## src/rtl/seg_display_scan.sv

```systemverilog
// seg_display_scan
//
// Time-multiplexed driver for a 4-digit, active-low 7-segment display.
// Once per frame it captures a tear-free snapshot of the 16-bit display word.
// It then scans digits 0..3. Each digit slot starts with a blanking gap that
// suppresses ghosting between neighbouring digits.
//
// Parameters
//   DIV        clock cycles per digit slot (>= 2)
//   BLANK      all-off cycles at the start of each slot (1 <= BLANK < DIV)
//
// Ports
//   system_clk in   1  board clock, rising edge
//   Reset      in   1  synchronous, active-high reset
//   display    in  16  hex word; digit i = display[4i+3:4i], digit 3 leftmost
//   AN         out  4  digit enables, active-low, at most one bit low
//   dispcode   out  8  segments, active-low, {dp,g,f,e,d,c,b,a}; dp always off
//
// All outputs are registered and lag the slot counter by one cycle. No
// combinational path runs from display to any output.

module seg_display_scan #(
    parameter int unsigned DIV   = 100000,
    parameter int unsigned BLANK = 1000
) (
    input  logic        system_clk,
    input  logic        Reset,
    input  logic [15:0] display,
    output logic [3:0]  AN,
    output logic [7:0]  dispcode
);

    localparam int unsigned CntW = $clog2(DIV);
    localparam logic [CntW-1:0] CntLast  = CntW'(DIV - 1);
    localparam logic [CntW-1:0] CntBlank = CntW'(BLANK);

    // Active-low hex font, {dp,g,f,e,d,c,b,a}.
    function automatic logic [7:0] hex7(input logic [3:0] v);
        logic [7:0] code;
        code = 8'hFF;
        case (v)
            4'h0: code = 8'hC0;
            4'h1: code = 8'hF9;
            4'h2: code = 8'hA4;
            4'h3: code = 8'hB0;
            4'h4: code = 8'h99;
            4'h5: code = 8'h92;
            4'h6: code = 8'h82;
            4'h7: code = 8'hF8;
            4'h8: code = 8'h80;
            4'h9: code = 8'h90;
            4'hA: code = 8'h88;
            4'hB: code = 8'h83;
            4'hC: code = 8'hC6;
            4'hD: code = 8'hA1;
            4'hE: code = 8'h86;
            4'hF: code = 8'h8E;
            default: code = 8'hFF;
        endcase
        return code;
    endfunction

    logic [CntW-1:0] cnt_q, cnt_d;
    logic [1:0]      idx_q, idx_d;
    logic [15:0]     frame_q, frame_d;
    logic [3:0]      an_q, an_d;
    logic [7:0]      seg_q, seg_d;

    logic            slot_end;
    logic            frame_start;
    logic            blank_phase;
    logic [3:0]      nibble;

    always_comb begin
        slot_end    = (cnt_q == CntLast);
        frame_start = (cnt_q == '0) && (idx_q == 2'd0);
        blank_phase = (cnt_q < CntBlank);
        nibble      = frame_q[{idx_q, 2'b00} +: 4];

        cnt_d   = slot_end ? '0 : cnt_q + 1'b1;
        idx_d   = slot_end ? idx_q + 2'd1 : idx_q;
        // Single capture point per frame keeps all four digits consistent.
        frame_d = frame_start ? display : frame_q;

        // The slot-boundary cycle always has cnt == 0 < BLANK, so a digit is
        // never enabled while the index is changing.
        an_d  = 4'b1111;
        seg_d = 8'hFF;
        if (!blank_phase) begin
            an_d[idx_q] = 1'b0;
            seg_d       = hex7(nibble);
        end
    end

    always_ff @(posedge system_clk) begin
        if (Reset) begin
            cnt_q   <= '0;
            idx_q   <= 2'd0;
            frame_q <= 16'h0000;
            an_q    <= 4'b1111;
            seg_q   <= 8'hFF;
        end else begin
            cnt_q   <= cnt_d;
            idx_q   <= idx_d;
            frame_q <= frame_d;
            an_q    <= an_d;
            seg_q   <= seg_d;
        end
    end

    assign AN       = an_q;
    assign dispcode = seg_q;

endmodule

```

## config.mk

```make
export PLATFORM = asap7
export DESIGN_NAME = seg_display_scan
export DESIGN_NICKNAME = d
export VERILOG_FILES = /design/src/rtl/seg_display_scan.sv
export SDC_FILE = /design/constraint.sdc
export NUM_CORES = 1
export LEC_CHECK = 0
export BUFFER_PORTS_ARGS = -buffer_cell BUFx3_ASAP7_75t_R
export CORE_UTILIZATION = 35
export CORNER = BC
export CTS_CLUSTER_SIZE = 16
export DETAILED_ROUTE_END_ITERATION = 10
export GPL_TIMING_DRIVEN = 0
export SYNTH_ARGS = -nofsm -noshare
export SYNTH_HDL_FRONTEND = slang
export SYNTH_SLANG_ARGS = --single-unit
```

## constraint.sdc

```tcl
# times in ps, capacitances in fF
create_clock -name system_clk -period 460 [get_ports system_clk]
set_clock_uncertainty 15 [all_clocks]
set_input_delay 0 -clock system_clk [delete_from_list [all_inputs] [get_ports system_clk]]
set_output_delay 0 -clock system_clk [all_outputs]
set_load 0.5 [all_outputs]
```

==> results of run 1 <==
[cells by family (layout without fill, tap and decap cells)]
kind of cell	after synthesis	count (layout)	synth area share (%)
flops	46	46	40.53
other cells	1	1	0.1322
simple gates	105	105	30.00
fa+ha+maj	1	1	0.3965
xor+xnor	4	4	1.938
buf+inv	33	135	6.344
compound gates	50	50	20.66
[Yosys cell counts]
library cell,number,area [sq um]
NOR3x1,1,0.1604
INVx1,16,0.6998
OR2x2,4,0.3499
BUFx2,10,0.7290
OR3x1,9,0.7873
OR4x1,5,0.5103
AO221x1,2,0.2916
AO211x2,7,1.633
OR4x2,1,0.1166
AND2x4,1,0.1458
OR3x4,2,0.2624
AND3x2,1,0.1021
BUFx6f,2,0.2916
INVx2,2,0.1166
OAI21x1,4,0.4666
XOR2x2,3,0.4811
OR5x1,3,0.3499
TIEHIx1,1,0.04374
AND4x2,1,0.1166
AND5x1,1,0.1166
DFFHQNx1,46,13.41
AOI211x1,5,0.8748
AND2x2,11,0.9623
OR2x4,3,0.3499
AND4x1,5,0.5103
AO21x1,6,0.5249
AO22x1,1,0.1312
BUFx3,3,0.2624
MAJx2,1,0.1312
XNOR2x2,1,0.1604
NAND3x1,1,0.1604
OA211x2,25,2.916
NAND2x1,35,3.062
NOR2x1,3,0.2624
OR3x2,2,0.2041
AND3x1,16,1.400
[final cells by class]
| class | instances | share of cell area, % |
|---|---|---|
| Multi-Input combinational cell | 160 | 40.50 |
| Sequential cell | 46 | 30.98 |
| Tap cell | 70 | 4.714 |
| Buffer | 15 | 2.963 |
| Inverter | 18 | 1.886 |
| Timing Repair Buffer | 95 | 16.94 |
| Tie cell | 1 | 0.1010 |
| Clock buffer | 7 | 1.919 |
[registers in the layout, indices dropped and copies added (netlist names)]
name / cells
frame_q: 16
AN: 4
idx_q: 2
cnt_q: 17
dispcode: 7
[power groups by stage]
stage / sequential, mW / combinational [mW] / clock, mW
after floorplan: 0.173 / 0.0468 / 0
after global placement: 0.173 / 0.0554 / 0
after detailed placement: 0.173 / 0.0556 / 0
after CTS: 0.168 / 0.0717 / 0.0935
after global routing: 0.168 / 0.0759 / 0.0969
final: 0.168 / 0.0723 / 0.0917
[critical path, delay by kind of cell (launching register included)]
kind                   cells  cell delay [ps]
AND/OR/NAND/NOR            4              117
buffers and inverters      1               17
flip-flops                 1               54
XOR/XNOR                   1               27
[final timing paths]
path | to | cells after the start
setup / recovery | cnt_q[12] | 6
hold / removal | cnt_q[5] | 6
setup reg to reg | cnt_q[12] | 6
hold reg to reg | cnt_q[8] | 2
[timing repair]
| action | 4_1_cts | 5_1_grt |
|---|---|---|
| hold buffers | 67 | 0 |
| setup buffers | 0 | 0 |
| hold endpoints to repair | 41 | 0 |
[routing by layer]
metal	global-route usage (%)	up-vias	wire [um]	part of all wire, %
M7	0	-	0	0
M6	0	0	0	0
M5	1.643	0	17	2.8
M4	1.911	17	36	5.9
M3	11.41	86	289	48
M2	12.75	1261	263	43
M1	-	1048	-	-
[metrics by stage]
step	worst slack (ps)	hold slack (ps)
5_1_grt	214.3	3.777
3_5_place_dp	220.9	6.712
4_1_cts	219.5	3.531
2_1_floorplan	227.7	-3.924
3_3_place_gp	221.5	6.561
6_report	219.2	4.265
==> qor.yml, run 1 <==
clocking:
  tritoncts.num_buffers: 5
  cts_tree: "done"
  clk_pin_slew_ps: 30
  cts-root-buf: "BUFx2"
  clockBufferDepth: 2
  cts_max_level: 2
  cts_resized: 0
  clkSinkCount: 46
  insertion_delay_ps: 40
route:
  firstDrtPassIters: 4
  avgRoutedWirePerCell_um: 1.473
  first_iter_violations: 60
  vias: 2412
  detail-route-antenna-nets: 0
  routed_wl_um: 607
  vias_per_cell: 5.854
  drcViolationCount: 0
run:
  maxCapViolations: 0
sta:
  worstMarginPinSlew_ps: 44.22
  hold_violations: 0
  fin_crit_sh_pct: 52.34
  drv_slew: 0
  max_freq_mhz: 4154
  tns_ps: 0
  layout_min_cycle_time_ps: 240.8
  rsz0062_at_grt: "false"
  slew_headroom_pct: 86.18
  finalSetupViolations: 0
power_and_ir_drop:
  finalPower_mw: 0.3315
  power-per-cell-area_mw_per_mm2: 7655
  leakagePower_nw: 28.54
  p_comb_share_pct: 21.8
  p_clk_share_pct: 27.7
  p_seq_share_pct: 50.5
  peakVddDrop_v: 0.001948
  switchingPower_mw: 0.08545
  swShare_pct: 25.78
  power.internal_mw: 0.2460
critical_path:
  r2r_slack_ps: 219
  worstReg2RegStart: "cnt_q[0]"
  path_max_fanout: 8
  crit_type: "reg -> reg"
  worstPathArrival_ps: 258
  required_ps: 477
  cp-startpoint: "cnt_q[0]"
  timing.critical_path.cells: "OR5x1, BUFx6f, OR3x2, OR4x2, XOR2x2, AND2x4"
  cp_slowest_cell: "DFFHQNx1"
  crit_path_start_kind: "register"
  max_stage_delay_ps: 54
  worstSetupEndpointType: "register"
floorplan:
  ios: 30
  rows: 35
  fp.dieArea_sq_um: 137.5
  die_w_um: 11.72
  initial_core_util_pct: 36.23
  core_area_sq_um: 91.34
  die_y_um: 11.72
synthesis:
  yosysWarnings: 1
  ys_seq_elements: 46
  syn_avg_cell_area_sq_um: 0.1379
  ys_types: 36
  syn_nets: 258
  syn-cell-area_sq_um: 33.10
  seq_area_frac_synth_pct: 40.53
  syn-instance-count: 240
placement:
  dp_hpwl_um: 413.7
  io_buffers: 28
  gp_congestion: 0.5248
  placedCellCount: 338
  place_area_sq_um: 37.59
cells_and_area:
  area_growth_pct: 30.84
  final_cells: 412
  drive_gt1_share_pct: 53.22
  final_common_cell: "BUFx2"
  diodes: 0
  layout.nets: 360
  post-route-util_pct: 47.41
  regArea_sq_um: 13.41
  final_cell_mix: "82 x BUFx2, 46 x DFFHQNx1, 35 x NAND2x1"
  multi_input_area_sq_um: 17.54
  fillers: 451
  finalInstanceArea_sq_um: 43.30
min_path:
  holdCritStartpoint: "Reset"
  hold_class: "in -> reg"
grt:
  grt.total_usage_pct: 5.696
  grt_pass1_wl_mm: 1.027
  grt_pass1_vias: 2340
  grt_max_degree: 14
  grt_overflow: 0
outcome:
  outcome: "finished clean"
(Power assumes the default switching activity.)
==> run 2, diff against run 1 <==
--- a/config.mk
+++ b/config.mk
@@ -5,6 +5,7 @@
 export SDC_FILE = /design/constraint.sdc
 export NUM_CORES = 1
 export LEC_CHECK = 0
+export ABC_AREA = 1
 export BUFFER_PORTS_ARGS = -buffer_cell BUFx3_ASAP7_75t_R
 export CORE_UTILIZATION = 35
 export CORNER = BC
==> constraint.sdc (replaced) <==
# times in ps, capacitances in fF
create_clock -name system_clk -period 220 [get_ports system_clk]
set_clock_uncertainty 15 [all_clocks]
set_input_delay 0 -clock system_clk [delete_from_list [all_inputs] [get_ports system_clk]]
set_output_delay 0 -clock system_clk [all_outputs]
set_load 0.5 [all_outputs]
==> run 2 against run 1 <==
Compared with the run above:
- count of clock-buffer cells in the layout unchanged
- final cell count up 24%
- highest routed layer unchanged
- critical path depth up 1
- hold slack worse by 0.94 ps
- die area up 21%
- sequential power up 99%
- global-route usage down 0.066 points
- utilization down 2.8 points
- via count up 17%
- flip-flop and latch count unchanged
- synthesized area up 25%
- first-iteration DRC count down 45%
==> qor.yml, run 2 <==
outcome:
  outcome: "finished clean"
synthesis:
  synth-async-reset-ratio_pct: 0  # unchanged
  seq_area_frac_synth_pct: 32.33  # -8.2 points
  syn_avg_cell_area_sq_um: 0.1269  # -8.0%
  yosys-top-cells-area: "DFFHQNx1 32%, NOR2x1 9.5%, AOI21x1 8.7%, NAND3x1 7.7%, NAND2x1 7.4%"
  synth-main-ff-cell: "DFFHQNx1"
  syn_nets: 345  # +34%
  ys_types: 31  # -14%
  yosysTopAreaCell: "DFFHQNx1"
  syn-cell-area_sq_um: 41.50  # +25%
  synth_top_area_share_pct: 32.33  # -8.2 points
  synthTopCellsByCount: "46 x DFFHQNx1, 45 x NOR2x1, 39 x INVx1"
  ys_seq_elements: 46  # unchanged
  synth_most_common_cell: "DFFHQNx1"
  syn-instance-count: 327  # +36%
  yosysWarnings: 1  # unchanged
cells_and_area:
  post-route-util_pct: 44.58  # -2.8 points
  fillers: 623  # +38%
  final_common_cell: "BUFx2"
  layout.nets: 448  # +24%
  final_cell_mix: "74 x BUFx2, 45 x DFFHQNx1, 45 x NOR2x1"
  area_growth_pct: 25.93
  diodes: 0  # unchanged
  final_cells: 510  # +24%
  regMostFlops: "cnt_q"
  drive_gt1_share_pct: 37.21  # -16 points
  largest_reg_flops: 17  # unchanged
power_and_ir_drop:
  peakVddDrop_v: 0.004511  # +130%
  p_clk_share_pct: 31.8  # +4.1 points
  p_comb_share_pct: 20.7  # -1.1 points
  power.internal_mw: 0.5161  # +110%
  p_seq_share_pct: 47.5  # -3.0 points
  swShare_pct: 26.88  # +1.1 points
  leakagePower_nw: 34.17  # +20%
  power-per-cell-area_mw_per_mm2: 13510  # +76%
  switchingPower_mw: 0.1898  # +120%
clocking:
  clkSinkCount: 46  # unchanged
  clk_pin_slew_ps: 19  # -10 ps
  cts_max_level: 2  # unchanged
  cts_tree: "done"
  clockBufferDepth: 2  # unchanged
  cts-root-buf: "BUFx4"
  tritoncts.num_buffers: 5  # unchanged
  insertion_delay_ps: 43  # +2 ps
  cts_setup_buffers: 0  # unchanged
critical_path:
  worstRegToRegCells: 7  # +1
  crit_path_start_kind: "register"
  worstReg2RegStart: "cnt_q[11]"
  worstPathArrival_ps: 230  # -28 ps
  reg2reg_to: "frame_q[2]"
  worstSetupEndpointType: "register"
  r2r_slack_ps: 8  # -211 ps
  path_max_fanout: 10  # +2
  required_ps: 238  # -239 ps
  crit_type: "reg -> reg"
sta:
  timing.hold.ws_ps: 3.329  # -0.9361 ps
  hold_violations: 0  # unchanged
  slew_headroom_pct: 81.36  # -4.8 points
  rsz0062_at_grt: "false"
  finalSetupViolations: 0  # unchanged
  timing.final.ws_setup_ps: 8.105  # -211.1 ps
  layout_min_cycle_time_ps: 211.9  # -28.86 ps
  tns_ps: 0  # unchanged
  max_freq_mhz: 4719  # +14%
  fin_crit_sh_pct: 96.32  # +44 points
  worstMarginPinSlew_ps: 59.65  # +15.43 ps
  drv_slew: 0  # unchanged
route:
  drcViolationCount: 0  # unchanged
  firstDrtPassIters: 3  # -1
  wl_m4_um: 36  # unchanged
  vias: 2832  # +17%
  vias_per_cell: 5.553  # -5.1%
  avgRoutedWirePerCell_um: 1.388  # -5.8%
  routed_wl_um: 708  # +17%
  wl_m2_um: 293  # +11%
  route.m3.wl_um: 353  # +22%
  first_iter_violations: 33  # -45%
  detail-route-antenna-nets: 0  # unchanged
floorplan:
  initial_core_util_pct: 35.40  # -0.84 points
  core_area_sq_um: 117.2  # +28%
  rows: 40  # +14%
  fp.dieArea_sq_um: 166.1  # +21%
  die_w_um: 12.89  # +9.9%
  die_y_um: 12.89  # +9.9%
  ios: 30  # unchanged
placement:
  dp_hpwl_um: 520.8  # +26%
  dp_slack_ps: 13.92  # -207.0 ps
  gp_congestion: 0.5152  # -1.8%
  io_buffers: 27  # -3.6%
  placedCellCount: 434  # +28%
grt:
  grt.total_usage_pct: 5.631  # -0.066 points
  grt_overflow: 0  # unchanged
  grt_pass1_wl_mm: 1.213  # +18%
  grt_max_degree: 14  # unchanged
  grt_pass1_vias: 2851  # +22%
min_path:
  hold_class: "in -> reg"
  hold_depth: 7  # +1
  holdCritStartpoint: "display[6]"
  whs_endpoint: "frame_q[6]"
run:
  maxCapViolations: 0  # unchanged
## run 2: changes by cell type after synthesis, sizes merged, moves of 7 or more
cell and change:
INV +28, NOR2 +47, NAND3 +20, AO211 -7, OR2 -7, OAI21 +13
AOI21 +31, OA211 -25, OR3 -13
## run 2: cells by family after synthesis
family,synth area share [%]
and+or+nand+nor,37.21
AOI/OAI and AO/OA,16.41
buffers and inverters,9.382
DFF,32.33
xor gates and xnor gates,4.252
adders and majority gates,0.3162
other,0.1054
## run 2: through the flow
stage               power [mW]  area (sq um)
floorplan               0.4450         41.49
detailed placement      0.4641         46.19
global route            0.7254         52.25
CTS                     0.7097         52.24
global placement        0.4633         46.19
finish                  0.7059         52.25
## run 2: cell type report
class	count	area (sq um)	share of cell area (%)
buffer	15	1.720	3.292
timing repair buffer	96	7.392	14.15
inverter	46	2.172	4.157
sequential	46	13.43	25.70
tap	80	2.333	4.464
tie	1	0.04374	0.08371
multi-input combinational	219	24.14	46.21
clock buffer	7	1.021	1.953
## run 2: per-layer routing
metal | up-vias | track usage (%) | part of all wire, %
M2 | 1507 | 11.88 | 41
M1 | 1243 | - | -
M4 | 17 | 1.684 | 5.1
M7 | - | 0 | 0
M5 | 0 | 1.963 | 3.4
M6 | 0 | 0 | 0
M3 | 65 | 11.83 | 50
## run 2: timing repair
action | CTS | global route
setup endpoints to repair | 0 | 3
resized for setup | 0 | 1
hold buffers | 69 | 0
endpoints found under the hold margin | 20 | 0
## run 2: power by group through the flow
stage / combinational [mW] / clock (mW) / sequential (mW)
4_1_cts: 0.146 / 0.228 / 0.335
3_5_place_dp: 0.116 / 0 / 0.348
6_report: 0.146 / 0.224 / 0.335
2_1_floorplan: 0.0980 / 0 / 0.347
5_1_grt: 0.153 / 0.237 / 0.335
3_3_place_gp: 0.116 / 0 / 0.348
## run 2: how the worst max path moves through the flow
stage	to	start	slack, ps	cells after the start
CTS	frame_q[0]	cnt_q[10]	5	7
global route	frame_q[2]	cnt_q[11]	1	7
detailed placement	frame_q[8]	cnt_q[10]	14	6
floorplan	cnt_q[11]	cnt_q[0]	26	7
global placement	frame_q[10]	cnt_q[10]	14	6
finish	frame_q[2]	cnt_q[11]	8	7
## run 2: critical path, cell delays in order, from the launching register on
cell,delay [ps]
DFFHQNx1,51
AND4x1,31
AND3x1,21
BUFx2,23
BUFx3,27
NAND3x1,8
BUFx2,16
AOI21x1,7
